--- config.mk ---
export PLATFORM = ihp-sg13g2
export DESIGN_NAME = score_display_flat
export DESIGN_NICKNAME = d
export VERILOG_FILES = /design/src/rtl/dino_pkg.sv /design/src/rtl/score_display_if.sv /design/src/rtl/bcd_counter4.sv /design/src/rtl/score_display.sv /design/src/flat_wrapper.sv
export SDC_FILE = /design/constraint.sdc
export NUM_CORES = 1
export LEC_CHECK = 0
export BUFFER_PORTS_ARGS = -buffer_cell sg13g2_buf_2
export CAP_MARGIN = 20
export CORE_MARGIN = 22
export CORE_UTILIZATION = 30
export DETAILED_ROUTE_END_ITERATION = 8
export GPL_ROUTABILITY_DRIVEN = 0
export SLEW_MARGIN = 10
export SYNTH_ARGS = -nofsm -noshare
export SYNTH_HDL_FRONTEND = slang
export SYNTH_SLANG_ARGS = --single-unit
--- constraint.sdc ---
create_clock -name clk -period 1.85 [get_ports clk]
set_input_delay 0.2775 -clock clk [delete_from_list [all_inputs] [get_ports clk]]
set_output_delay 0.2775 -clock clk [all_outputs]
set_load 0.01 [all_outputs]
--- src/rtl/dino_pkg.sv ---
// Shared types and constants for the Dino score keeper and its
// seven-segment display driver.
package dino_pkg;

    typedef logic [3:0]      bcd_t;
    typedef logic [3:0][3:0] score_t;

    typedef enum logic [1:0] {D0, D1, D2, D3} scan_state_e;

    // Active-low glyphs, bit order g..a
    localparam logic [6:0] SEG_DIGIT [0:9] = '{
        7'h40, 7'h79, 7'h24, 7'h30, 7'h19,
        7'h12, 7'h02, 7'h78, 7'h00, 7'h10
    };
    localparam logic [6:0] SEG_BLANK = 7'h7F;

    localparam int DEF_CLK_HZ   = 50_000_000;
    localparam int DEF_TICK_DIV = 5_000_000;
    localparam int DEF_SCAN_DIV = 50_000;

    function automatic logic [6:0] seg_glyph(input bcd_t d);
        logic [6:0] g;
        g = SEG_BLANK;
        if (d <= 4'd9) begin
            g = SEG_DIGIT[d];
        end
        return g;
    endfunction

endpackage

--- src/rtl/score_display_if.sv ---
// Game-state inputs and display pins of the score keeper, grouped so the
// game logic and the driver connect through one bundle.
interface score_display_if;

    logic       run;
    logic       game_over;
    logic       restart;
    logic       show_hi;
    logic [7:0] seg;
    logic [3:0] an;
    logic       dp;

    modport master (
        output run, game_over, restart, show_hi,
        input  seg, an, dp
    );

    modport slave (
        input  run, game_over, restart, show_hi,
        output seg, an, dp
    );

endinterface

--- src/rtl/bcd_counter4.sv ---
// Four-digit BCD score register: ripple-carry increment that sticks at 9999,
// with a synchronous clear that wins over the increment.
module bcd_counter4
    import dino_pkg::*;
(
    input  logic   clk,
    input  logic   rst_n,
    input  logic   clr_i,
    input  logic   inc_i,
    output score_t value_o,
    output logic   max_o
);

    score_t value_q;
    score_t value_d;
    logic   carry;

    assign max_o   = (value_q == 16'h9999);
    assign value_o = value_q;

    always_comb begin
        value_d = value_q;
        carry   = 1'b1;
        if (clr_i) begin
            value_d = '0;
        end else if (inc_i && !max_o) begin
            for (int i = 0; i < 4; i++) begin
                if (carry) begin
                    if (value_q[i] == 4'd9) begin
                        value_d[i] = 4'd0;
                    end else begin
                        value_d[i] = value_q[i] + 4'd1;
                        carry      = 1'b0;
                    end
                end
            end
        end
    end

    always_ff @(posedge clk or negedge rst_n) begin
        if (!rst_n) begin
            value_q <= '0;
        end else begin
            value_q <= value_d;
        end
    end

endmodule

--- src/rtl/score_display.sv ---
// Dino score keeper: tick divider, live/high score, and a multiplexed
// 4-digit seven-segment driver with leading-zero blanking.
module score_display
    import dino_pkg::*;
#(
    parameter int CLK_HZ   = DEF_CLK_HZ,
    parameter int TICK_DIV = DEF_TICK_DIV,
    parameter int SCAN_DIV = DEF_SCAN_DIV
) (
    input  logic            clk,
    input  logic            clr,
    score_display_if.slave  bus
);

    // Tick counter is wide enough for any divider up to one second of clocks
    localparam int TW = $clog2((TICK_DIV > CLK_HZ ? TICK_DIV : CLK_HZ) + 1);
    localparam int SW = $clog2(SCAN_DIV > 1 ? SCAN_DIV : 2);
    localparam logic [TW-1:0] TICK_LAST = TW'(TICK_DIV - 1);
    localparam logic [SW-1:0] SCAN_LAST = SW'(SCAN_DIV - 1);

    logic [TW-1:0] tcnt_q, tcnt_d;
    logic          cnt_en;
    logic          tick;
    score_t        score;
    logic          score_max;

    logic          go_q;
    logic          rise_q;
    score_t        snap_q;
    score_t        hi_q;

    scan_state_e   idx_q;
    logic [SW-1:0] scnt_q;
    logic [7:0]    seg_q;
    logic [3:0]    an_q;
    logic          dp_q;

    score_t        disp;
    bcd_t          digit;
    logic          blank;
    logic [6:0]    glyph;
    logic [3:0]    an_d;

    assign cnt_en = bus.run & ~bus.game_over;
    assign tick   = cnt_en & (tcnt_q == TICK_LAST);

    always_comb begin
        tcnt_d = tcnt_q;
        if (bus.restart) begin
            tcnt_d = '0;
        end else if (cnt_en) begin
            tcnt_d = tick ? '0 : tcnt_q + TW'(1);
        end
    end

    always_ff @(posedge clk or negedge clr) begin
        if (!clr) begin
            tcnt_q <= '0;
        end else begin
            tcnt_q <= tcnt_d;
        end
    end

    bcd_counter4 u_score (
        .clk     (clk),
        .rst_n   (clr),
        .clr_i   (bus.restart),
        .inc_i   (tick & ~score_max),
        .value_o (score),
        .max_o   (score_max)
    );

    // Score is snapshotted on the edge that sees game_over rise, so a
    // simultaneous restart cannot rob the high score of the final value.
    always_ff @(posedge clk or negedge clr) begin
        if (!clr) begin
            go_q   <= 1'b0;
            rise_q <= 1'b0;
            snap_q <= '0;
            hi_q   <= '0;
        end else begin
            go_q   <= bus.game_over;
            rise_q <= bus.game_over & ~go_q;
            snap_q <= score;
            if (rise_q && (snap_q > hi_q)) begin
                hi_q <= snap_q;
            end
        end
    end

    always_comb begin
        disp  = bus.show_hi ? hi_q : score;
        digit = disp[idx_q];
        blank = 1'b0;
        unique case (idx_q)
            D0: blank = 1'b0;
            D1: blank = (disp[3] == 4'd0) && (disp[2] == 4'd0) && (disp[1] == 4'd0);
            D2: blank = (disp[3] == 4'd0) && (disp[2] == 4'd0);
            D3: blank = (disp[3] == 4'd0);
        endcase
        glyph = blank ? SEG_BLANK : seg_glyph(digit);
        an_d  = ~(4'b0001 << idx_q);
    end

    // Digit-scan FSM; the pins are registered here from the current index
    always_ff @(posedge clk or negedge clr) begin
        if (!clr) begin
            scnt_q <= '0;
            idx_q  <= D0;
            seg_q  <= 8'hFF;
            an_q   <= 4'hF;
            dp_q   <= 1'b1;
        end else begin
            if (scnt_q == SCAN_LAST) begin
                scnt_q <= '0;
                unique case (idx_q)
                    D0: idx_q <= D1;
                    D1: idx_q <= D2;
                    D2: idx_q <= D3;
                    D3: idx_q <= D0;
                endcase
            end else begin
                scnt_q <= scnt_q + SW'(1);
            end
            an_q  <= an_d;
            seg_q <= {~bus.show_hi, glyph};
            dp_q  <= ~bus.show_hi;
        end
    end

    assign bus.seg = seg_q;
    assign bus.an  = an_q;
    assign bus.dp  = dp_q;

endmodule

--- src/flat_wrapper.sv ---
// flat-port wrapper written by rule: the top's interface ports become plain ports
module score_display_flat import dino_pkg::*;
#(
    parameter int CLK_HZ   = DEF_CLK_HZ,
    parameter int TICK_DIV = DEF_TICK_DIV,
    parameter int SCAN_DIV = DEF_SCAN_DIV
)
  (clk, clr, bus_run, bus_game_over, bus_restart, bus_show_hi, bus_seg, bus_an, bus_dp);
  score_display_if bus_i ();
  input  logic clk;
  input  logic clr;
  input wire logic [$bits(bus_i.run)-1:0] bus_run;
  input wire logic [$bits(bus_i.game_over)-1:0] bus_game_over;
  input wire logic [$bits(bus_i.restart)-1:0] bus_restart;
  input wire logic [$bits(bus_i.show_hi)-1:0] bus_show_hi;
  output wire logic [$bits(bus_i.seg)-1:0] bus_seg;
  output wire logic [$bits(bus_i.an)-1:0] bus_an;
  output wire logic [$bits(bus_i.dp)-1:0] bus_dp;
  assign bus_i.run = bus_run;
  assign bus_i.game_over = bus_game_over;
  assign bus_i.restart = bus_restart;
  assign bus_i.show_hi = bus_show_hi;
  assign bus_seg = bus_i.seg;
  assign bus_an = bus_i.an;
  assign bus_dp = bus_i.dp;
  score_display #(.CLK_HZ(CLK_HZ), .TICK_DIV(TICK_DIV), .SCAN_DIV(SCAN_DIV)) u_core (.clk(clk), .clr(clr), .bus(bus_i));
endmodule
==> results of run 1 <==
[synth_stat cells, drive strengths merged]
| cell type | instances |
|---|---|
| dfrbpq | 106 |
| nor2 | 54 |
| nand2 | 35 |
| xor2 | 34 |
| buf | 31 |
| inv | 27 |
| xnor2 | 24 |
| mux2 | 23 |
| nor2b | 22 |
| o21ai | 19 |
| nand3 | 18 |
| nand4 | 18 |
| a21oi | 16 |
| nor4 | 13 |
| nand2b | 12 |
| nor3 | 12 |
| and3 | 11 |
| and2 | 9 |
| and4 | 8 |
| mux4 | 8 |
| or2 | 6 |
| a21o | 4 |
| a221oi | 4 |
| nand3b | 4 |
| a22oi | 3 |
| or3 | 2 |
[power groups by stage]
| stage | Sequential [uW] | Combinational [uW] | Clock, uW |
|---|---|---|---|
| 2_1_floorplan | 3300 | 410 | 0 |
| 3_3_place_gp | 3320 | 496 | 0 |
| 3_5_place_dp | 3320 | 498 | 0 |
| 4_1_cts | 3290 | 500 | 2020 |
| 5_1_grt | 3300 | 549 | 2100 |
| 6_report | 3290 | 496 | 1980 |
[through the flow]
stage | total power (uW) | hold slack, ns | util, %
final | 5760 | 0.0934 | 33.3
after global routing | 5940 | 0.0700 | 33.3
after CTS | 5810 | 0.0736 | 33.3
after detailed placement | 3810 | 0.218 | 30.9
after global placement | 3810 | 0.217 | 30.9
after floorplan | 3710 | 0.191 | -
[cells by family after synthesis]
family / Yosys count / synth area share [%]
mux: 31 / 7.33
compound gates: 46 / 4.64
flops: 106 / 52.5
xor+xnor: 58 / 8.52
buf+inv: 58 / 5.53
simple gates: 224 / 21.4
[registers in the layout, indices dropped and copies added, names as in the netlist]
name,cells
u_core.bus.an,4
u_core.hi_q,16
u_core.idx_q,2
u_core.go_q,1
u_core.bus.dp,1
u_core.tcnt_q,26
u_core.scnt_q,16
u_core.snap_q,16
u_core.rise_q,1
u_core.bus.seg,7
u_core.u_score.value_o,16
[worst max path at each step]
stage	startpoint	end
after floorplan	bus_run	u_core.u_score.value_o[6]
after global placement	u_core.hi_q[10]	u_core.hi_q[5]
after detailed placement	u_core.hi_q[10]	u_core.hi_q[5]
after CTS	u_core.hi_q[10]	u_core.hi_q[6]
after global routing	u_core.hi_q[10]	u_core.hi_q[6]
final	u_core.hi_q[10]	u_core.hi_q[7]
[critical path: stages (launching register included)]
cell and delay, ns:
dfrbpq_1 0.22, xor2_1 0.14, nor4_2 0.19, nand4_1 0.21, nor4_2 0.17, a221oi_1 0.10
o21ai_1 0.10, buf_2 0.20, mux2_1 0.18
[area by class of cell]
type / instances / share of cell area [%]
multi-input cells: 359 / 38.7
clock buffers: 17 / 6.99
flip-flops and latches: 106 / 48.5
repair buffers: 56 / 4.18
inverters: 27 / 1.39
clock inverters: 6 / 0.305
[routing by layer]
layer	share of wire (%)	vias to the layer above	track usage, %
Metal1	-	1960	-
Metal2	52	1642	9.84
Metal3	45	68	6.77
Metal4	2.3	0	0
Metal5	0	-	0
[timing repair]
item,in CTS,in global routing
endpoints found under the setup margin,0,3
hold buffers,0,0
resized for setup,0,1
==> summary.md, run 1 <==
| Metric | Value |
|---|---|
| Status | `finished with violations` |
| Failing checks | `fanout limit` |
| Die height | `226 um` |
| Reg2reg start | `u_core.hi_q[10]` |
| NumNets Final | `573` |
| Post-synthesis sequential area ratio | `52.5%` |
| Most frequent cells in the layout | `dfrbpq_1, nor2_1, nand2_1, xor2_1, buf_1` |
| Pins over their fanout limit | `1` |
| Initial antenna violation count | `0` |
| IO Pins | `19` |
| Flop-to-flop setup slack | `0.22 ns` |
| Leak | `1.40 uW` |
| Post-Syn Instances | `523` |
| Count of final max-slew check failures | `0` |
| Clock Path Buffers | `2` |
| Area leader, netlist | `dfrbpq_1` |
| CTS Root Cell | `buf_8` |
| CP startpoint kind | `flop` |
| Placed Cells | `548` |
| DP HPWL | `11.0 mm` |
| Final min period | `1.63 ns` |
| DR vias | `3670` |
| Fillcell total | `2023` |
| Core Footprint | `0.0321 mm2` |
| Final worst setup slack | `0.223 ns` |
| Tapcells | `0` |
| Peak supply drop | `5.61 mV` |
| Sw Share | `16.7%` |
| Cell variety after synth | `37` |
| GRT Total Usage | `4.07%` |
| DRC | `0` |
| Fin crit share | `88.0%` |
| H-tree depth | `4` |
| HP Start | `bus_game_over` |
| Final Hold Vio Count | `0` |
| Worst reg-to-reg path cell count | `8` |
| DRT Pass-1 Iters | `4` |
| Sink Count | `106` |
| Place WS | `0.123 ns` |
| Post-DRT Antenna Nets | `0` |
| Commonest non-fill, non-tap cell in the layout | `dfrbpq_1` |
| RSZ-0062 raised after global routing | `no` |
| Post-Route Skew | `0.00668 ns` |
| Logic pwr share | `8.6%` |
| TNS Setup | `0 ns` |
| Starting Density | `30.7%` |
| Syn. warnings | `1` |
| Worst hold endpoint | `u_core.go_q` |
| Area after DPL | `0.00993 mm2` |
| IO buf count | `18` |
| HP Class | `primary input to flop` |
| DR iter-0 viols | `151` |
| RR Endpoint | `u_core.hi_q[7]` |
| Metal3 wire len | `6.74 mm` |
| Critical Path End Type | `flop` |
| Max Cap Violations | `0` |
| Total setup buffers inserted after CTS | `0` |
| Metal2 wire length | `7.83 mm` |
| Area Overhead vs Synth | `8.43%` |
| Pwr dens | `537 mW/mm2` |
| Endpoints failing setup | `0` |
| Measured slew at the worst slew-check pin | `0.347 ns` |
| Die W | `226 um` |
| Syn Std Cell Area | `0.00988 mm2` |
| Net switching power | `961 uW` |
| Syn Nets | `529` |
| Ranking of synthesized cells by area | `dfrbpq_1, xor2_1, mux2_1, nor2_1, xnor2_1` |
| TritonCTS Buffers | `17` |
| Fmax | `614 MHz` |
| Max transition margin | `86.1%` |
| CTS tree | `built` |
| First-pass GRT wire length | `24.1 mm` |
| Clock-pin slew on the worst setup and hold paths | `0.03 ns` |
| Synth top area share | `52.5%` |
| Number of synthesized register bits | `106` |
| Int Pwr | `4800 uW` |
| Setup Crit Path Kind | `flop to flop` |
| Critical path arrival | `1.81 ns` |
| Share of post-route cells with drive strength above 1 | `9.28%` |
| # rows | `47` |
| Register Area | `0.00519 mm2` |
| Routed WL | `14.9 mm` |
| Final Cell Area | `0.0107 mm2` |
| Finished Layout Cells | `571` |
| Vias in the first global route | `3761` |
| WL Metal4 | `350 um` |
| Via density | `6.43` |
| CP max FO | `8` |
| Largest net degree at the start of global routing | `17` |
| Clk pwr share | `34.3%` |
| Die ar. | `0.0509 mm2` |
| Worst EP required | `2.03 ns` |
| Mean Syn Cell Area | `18.9 um2` |
| Area occupied by multi-input gates | `0.00414 mm2` |
| DR WL/cell | `26.1 um` |
| GRT overflow | `0` |
| Min-Delay Path Depth | `1` |
| Worst skew pair latency | `0.30 ns` |
| Inserted Diodes | `0` |
| Flop pwr share | `57.1%` |
(Power assumes the default switching activity.)
==> run 2: changes to the inputs <==
--- a/config.mk
+++ b/config.mk
@@ -8,9 +8,10 @@
 export BUFFER_PORTS_ARGS = -buffer_cell sg13g2_buf_2
 export CAP_MARGIN = 20
 export CORE_MARGIN = 22
-export CORE_UTILIZATION = 30
+export CORE_UTILIZATION = 61
 export DETAILED_ROUTE_END_ITERATION = 8
 export GPL_ROUTABILITY_DRIVEN = 0
+export PLACE_DENSITY = 0.82
 export SLEW_MARGIN = 10
 export SYNTH_ARGS = -nofsm -noshare
 export SYNTH_HDL_FRONTEND = slang
==> run 2 against run 1 <==
Fmax fell by 6.1%. Sequential power barely moved. Setup slack got worse by 0.11 ns. Die area fell by 42%. The run still ends with fanout limit unresolved. Largest cell class unchanged. Power fell by 13%. Utilization rose by 32 points. Highest routed layer is now Metal5. Design area fell by 3.5%. Clock power fell by 39%.
==> summary.md, run 2 (synthesis gave the netlist of run 1 again) <==
| Metric | Value |
|---|---|
| Status | `finished with violations` |
| Failing checks | `fanout limit` |
| First-pass GRT wire length | `24.0 mm (-0.18%)` |
| Max transition margin | `84.4% (-1.7 points)` |
| Leak | `0.403 uW (-71%)` |
| Initial antenna violation count | `0 (unchanged)` |
| Fmax | `577 MHz (-6.1%)` |
| Clock-pin slew on the worst setup and hold paths | `0.04 ns (about the same)` |
| Final min period | `1.73 ns (+0.107 ns)` |
| GRT Total Usage | `7.21% (+3.1 points)` |
| H-tree depth | `4 (unchanged)` |
| TNS Setup | `0 ns (unchanged)` |
| Vias in the first global route | `3730 (-0.82%)` |
| Reg2reg start | `u_core.hi_q[7]` |
| Die ar. | `0.0293 mm2 (-42%)` |
| HP Start | `bus_game_over` |
| Routed WL | `14.9 mm (-0.29%)` |
| Endpoints failing setup | `0 (unchanged)` |
| NumNets Final | `571 (-0.35%)` |
| Final worst setup slack | `0.116 ns (-0.107 ns)` |
| Post-DRT Antenna Nets | `0 (unchanged)` |
| RSZ-0062 raised after global routing | `no` |
| DRC | `0 (unchanged)` |
| Count of final max-slew check failures | `0 (unchanged)` |
| Worst reg-to-reg path cell count | `8 (unchanged)` |
| Final Hold Vio Count | `0 (unchanged)` |
| Inserted Diodes | `0 (unchanged)` |
| Fin crit share | `93.7% (+5.8 points)` |
| Tapcells | `0 (unchanged)` |
| Max Cap Violations | `0 (unchanged)` |
| Pwr dens | `482 mW/mm2 (-10%)` |
| Via density | `6.72 (+4.6%)` |
| DRT Pass-1 Iters | `4 (unchanged)` |
| Sink Count | `106 (unchanged)` |
| Share of post-route cells with drive strength above 1 | `8.79% (-0.49 points)` |
| Core Footprint | `0.0159 mm2 (-51%)` |
| IO Pins | `19 (unchanged)` |
| Most frequent cells in the layout | `dfrbpq_1, nor2_1, nand2_1, xor2_1, buf_1` |
| TritonCTS Buffers | `17 (unchanged)` |
| DR vias | `3826 (+4.3%)` |
| Starting Density | `62.3% (+32 points)` |
| # rows | `33 (-30%)` |
| Die height | `171 um (-24%)` |
| Critical Path End Type | `flop` |
| CTS tree | `built` |
| Flop-to-flop setup slack | `0.12 ns (-0.11 ns)` |
| DR WL/cell | `26.1 um (about the same)` |
| Die W | `171 um (-24%)` |
| Worst EP required | `2.08 ns (+0.05 ns)` |
| Pins over their fanout limit | `1 (unchanged)` |
| DP HPWL | `11.3 mm (+2.8%)` |
| Measured slew at the worst slew-check pin | `0.391 ns (+0.0433 ns)` |
| CP startpoint kind | `flop` |
| Commonest non-fill, non-tap cell in the layout | `dfrbpq_1` |
| HP Class | `primary input to flop` |
| DR iter-0 viols | `271 (+79%)` |
| Critical path arrival | `1.96 ns (+0.15 ns)` |
| Largest net degree at the start of global routing | `17 (unchanged)` |
| RR Endpoint | `u_core.hi_q[2]` |
| Final Util | `65.2% (+32 points)` |
| Setup Crit Path Kind | `flop to flop` |
| Place WS | `0.179 ns (+0.0559 ns)` |
| Clock Path Buffers | `2 (unchanged)` |
| CTS Root Cell | `buf_4` |
| Worst hold endpoint | `u_core.go_q` |
| Top reg by flops | `u_core.tcnt_q` |
| Min-Delay Path Depth | `1 (unchanged)` |
| GRT overflow | `0 (unchanged)` |
| Post-Route Skew | `0.00753 ns (+0.000857 ns)` |
| Worst skew pair latency | `0.35 ns (+0.05 ns)` |
| Peak supply drop | `7.30 mV (+30%)` |
| Area Overhead vs Synth | `4.61%` |
| IO buf count | `18 (unchanged)` |
| Max FFs per register | `26 (unchanged)` |
| CP max FO | `7 (-1)` |
run 2: cell types whose count changed in the layout (fill, tap and decap cells not counted), sizes merged:
cell  previous run  this run
buf             73        71
run 2: per-stage QoR:
stage	std cells	total power [uW]	hold WS [ns]	instance area, um2
2_1_floorplan	523	3710	0.191	9880
3_3_place_gp	546	3790	0.218	9910
3_5_place_dp	546	3800	0.219	9910
4_1_cts	569	5010	0.0361	10300
5_1_grt	569	5140	0.0180	10300
6_report	569	4980	0.0525	10300
run 2: critical path, stage by stage (launching register included):
cell and delay [ns]:
dfrbpq_1 0.25, xor2_1 0.13, nor4_2 0.16, nand4_1 0.21, nor4_2 0.16, a221oi_1 0.09
o21ai_1 0.16, buf_1 0.25, mux2_1 0.20
run 2: worst max-delay path by stage:
stage	start	end	slack [ns]	depth (start not counted)
floorplan	bus_run	u_core.u_score.value_o[6]	0.37	11
global placement	u_core.hi_q[10]	u_core.hi_q[6]	0.22	8
detailed placement	u_core.hi_q[7]	u_core.hi_q[14]	0.18	8
CTS	u_core.hi_q[7]	u_core.hi_q[14]	0.14	8
global route	u_core.hi_q[7]	u_core.hi_q[8]	0.04	8
finish	u_core.hi_q[7]	u_core.hi_q[2]	0.12	8
run 2: report_power, final:
part	switching [uW]	internal [uW]
combinational	231	254
clock	543	663
sequential	63.4	3230
total	837	4150
run 2: layout make-up:
cell class,instances,area (um2)
repair buffers,54,428
fillers,736,5530
inverters,27,149
multi-input cells,359,4140
clock buffers,17,392
clock inverters,6,32.7
flip-flops and latches,106,5190
run 2: repair_timing:
action / CTS / global route
setup endpoints to repair: 0 / 1
gates resized for setup: 0 / 1
setup buffers: 0 / 0
endpoints found under the hold margin: 0 / 0
hold buffers: 0 / 0
run 2: metal layers:
metal | vias to the layer above | GRT usage (%) | routed length [um]
Metal5 | - | 0 | 3
Metal4 | 2 | 0.286 | 612
Metal3 | 109 | 9.70 | 5860
Metal2 | 1756 | 20.2 | 8410
Metal1 | 1959 | - | -
==> run 3: changes to the inputs <==
--- a/config.mk
+++ b/config.mk
@@ -9,6 +9,7 @@
 export CAP_MARGIN = 20
 export CORE_MARGIN = 22
 export CORE_UTILIZATION = 61
+export CTS_CLUSTER_DIAMETER = 120
 export DETAILED_ROUTE_END_ITERATION = 8
 export GPL_ROUTABILITY_DRIVEN = 0
 export PLACE_DENSITY = 0.82
==> constraint.sdc (replaced) <==
create_clock -name clk -period 1.85 [get_ports clk]
set_input_delay 0.37 -clock clk [delete_from_list [all_inputs] [get_ports clk]]
set_output_delay 0.37 -clock clk [all_outputs]
set_load 0.01 [all_outputs]
==> run 3 against run 2 <==
The run still ends with fanout limit unresolved. Routed wire length is 0.87% lower. Clock skew is 0.0038 ns higher. Die area stayed put. Non-clock buffer count stayed put. Utilization hardly changed. Register-to-register slack better by 0.04 ns. Power hardly changed. Clock power hardly changed. Final cell count stayed put. Critical path depth stayed put. Via count is 0.18% lower. Critical endpoint is now u_core.hi_q[10]. Largest cell class unchanged.
==> summary.md, run 3 (synthesis gave the netlist of run 1 again) <==
| Metric | Value |
|---|---|
| Int Pwr | `4140 uW (about the same)` |
| Reg2reg start | `u_core.hi_q[10]` |
| Metal3 wire len | `6.03 mm (+3.0%)` |
| TNS Setup | `0 ns (unchanged)` |
| H-tree depth | `4 (unchanged)` |
| Die ar. | `0.0293 mm2 (unchanged)` |
| GR Util Metal3 | `10.2% (+0.54 points)` |
| HP Start | `bus_game_over` |
| Worst skew pair latency | `0.34 ns (about the same)` |
| Total setup buffers inserted after CTS | `0 (unchanged)` |
| Pwr Total | `4990 uW (about the same)` |
| CP max FO | `8 (+1)` |
| GRT Total Usage | `7.09% (-0.13 points)` |
| Routed WL | `14.7 mm (-0.87%)` |
| CP startpoint kind | `flop` |
| Via density | `6.71 (-0.18%)` |
| Sw Share | `16.9% (+0.086 points)` |
| Pwr dens | `482 mW/mm2 (about the same)` |
| Critical Path End Type | `flop` |
| DRC | `0 (unchanged)` |
| Post-Route Skew | `0.0113 ns (+0.00380 ns)` |
| NumNets Final | `571 (unchanged)` |
| First-pass GRT wire length | `24.0 mm (about the same)` |
| Clock Path Buffers | `2 (unchanged)` |
| DP HPWL | `11.3 mm (-0.59%)` |
| Fillcell total | `749 (+1.8%)` |
| DR WL/cell | `25.9 um (-0.87%)` |
| Inserted Diodes | `0 (unchanged)` |
| Critical path arrival | `1.91 ns (-0.05 ns)` |
| Clock-pin slew on the worst setup and hold paths | `0.04 ns (about the same)` |
| Initial antenna violation count | `0 (unchanged)` |
| Sink Count | `106 (unchanged)` |
| RR Endpoint | `u_core.hi_q[10]` |
| Core Footprint | `0.0159 mm2 (unchanged)` |
| Vias in the first global route | `3826 (+2.6%)` |
| IO buf count | `18 (unchanged)` |
| Worst reg-to-reg path cell count | `8 (unchanged)` |
| Top reg by flops | `u_core.tcnt_q` |
| Flop pwr share | `66.2% (about the same)` |
| Die W | `171 um (unchanged)` |
| Final Hold Vio Count | `0 (unchanged)` |
| Metal2 wire length | `8.20 mm (-2.5%)` |
| RSZ-0062 raised after global routing | `no` |
| Flop-to-flop setup slack | `0.16 ns (+0.04 ns)` |
| Area Overhead vs Synth | `4.66% (about the same)` |
| Tapcells | `0 (unchanged)` |
| Worst hold endpoint | `u_core.go_q` |
| DRT Pass-1 Iters | `4 (unchanged)` |
| Cts hold-fix bufs | `0 (unchanged)` |
| Clk pwr share | `24.1% (about the same)` |
| Failing checks | `fanout limit` |
| WL Metal4 | `515 um (-16%)` |
| GR Layer Usage Metal4 | `0.222% (-0.063 points)` |
| Hold WS | `0.141 ns (+0.0889 ns)` |
| CTS Root Cell | `buf_4` |
| Final min period | `1.69 ns (-0.0418 ns)` |
| HP Class | `primary input to flop` |
| Metal2 Use GR | `19.0% (-1.2 points)` |
| DR vias | `3819 (-0.18%)` |
| Endpoints failing setup | `0 (unchanged)` |
| Status | `finished with violations` |
| Count of final max-slew check failures | `0 (unchanged)` |
| Leak | `0.402 uW (-0.13%)` |
| CTS tree | `built` |
| Fin crit share | `91.5% (-2.3 points)` |
| Die height | `171 um (unchanged)` |
| Most frequent cells in the layout | `dfrbpq_1, nor2_1, nand2_1, xor2_1, inv_1` |
| Max transition margin | `84.2% (-0.21 points)` |
| Peak supply drop | `5.63 mV (-23%)` |
| Share of post-route cells with drive strength above 1 | `9.31% (+0.53 points)` |
| Min-Delay Path Depth | `1 (unchanged)` |
| Net switching power | `842 uW (+0.59%)` |
| Measured slew at the worst slew-check pin | `0.396 ns (+0.00534 ns)` |
| Post-DRT Antenna Nets | `0 (unchanged)` |
| Starting Density | `62.3% (unchanged)` |
| Pins over their fanout limit | `1 (unchanged)` |
| IO Pins | `19 (unchanged)` |
| # rows | `33 (unchanged)` |
| Largest net degree at the start of global routing | `17 (unchanged)` |
| DR iter-0 viols | `192 (-29%)` |
| GRT busiest layer | `Metal2` |
| Setup Crit Path Kind | `flop to flop` |
| Commonest non-fill, non-tap cell in the layout | `dfrbpq_1` |
| Max FFs per register | `26 (unchanged)` |
| Worst EP required | `2.07 ns (about the same)` |
| GRT overflow | `0 (unchanged)` |
| Resize count post-CTS | `0 (unchanged)` |
| TritonCTS Buffers | `17 (unchanged)` |
| Logic pwr share | `9.7% (about the same)` |
| Max Cap Violations | `0 (unchanged)` |
| Fmax | `591 MHz (+2.5%)` |
-- run 3: cell types whose count changed in the layout (fill, tap and decap cells not counted) --
| cell | delta |
|---|---|
| buf_1 | -3 |
| buf_2 | +3 |
-- run 3: power groups by stage --
stage                     clock network [uW]  logic (uW)  registers, uW
after CTS                               1230         482           3300
after global routing                    1300         519           3310
after global placement                     0         465           3330
final                                   1200         484           3300
after detailed placement                   0         481           3330
after floorplan                            0         410           3300
-- run 3: how the worst max path moves through the flow --
stage,start,endpoint,cells past startpoint
3_5_place_dp,bus_show_hi,u_core.bus.seg[4],7
6_report,u_core.hi_q[10],u_core.hi_q[10],8
3_3_place_gp,bus_show_hi,u_core.bus.seg[4],7
2_1_floorplan,bus_run,u_core.u_score.value_o[6],11
4_1_cts,u_core.hi_q[10],u_core.hi_q[11],8
5_1_grt,u_core.hi_q[10],u_core.hi_q[15],8
-- run 3: per-stage QoR --
step           cells  utilization (%)  worst slack (ns)  cell area (um2)
2_1_floorplan    523                -             0.281             9880
3_3_place_gp     546             62.5             0.242             9920
3_5_place_dp     546             62.5             0.176             9920
4_1_cts          569             65.2             0.195            10300
5_1_grt          569             65.2            0.0404            10300
6_report         569             65.2             0.158            10300
-- run 3: final cells by class --
cell class | instances | area, um2 | share of cell area, %
Multi-Input combinational cell | 359 | 4140 | 40.1
Clock inverter | 6 | 32.7 | 0.316
Timing Repair Buffer | 54 | 434 | 4.19
Inverter | 27 | 149 | 1.44
Sequential cell | 106 | 5190 | 50.2
Clock buffer | 17 | 392 | 3.79
-- run 3: per-layer routing --
metal | up-vias | part of all wire [%]
Metal5 | - | 0
Metal4 | 0 | 3.5
Metal1 | 1960 | -
Metal3 | 93 | 41
Metal2 | 1766 | 56
-- run 3: critical path, cell delays in order (launching register included) --
cell      delay [ns]
dfrbpq_1        0.22
xor2_1          0.14
nor4_2          0.20
nand4_1         0.18
nor4_2          0.18
a221oi_1        0.10
o21ai_1         0.08
buf_1           0.24
mux2_1          0.22
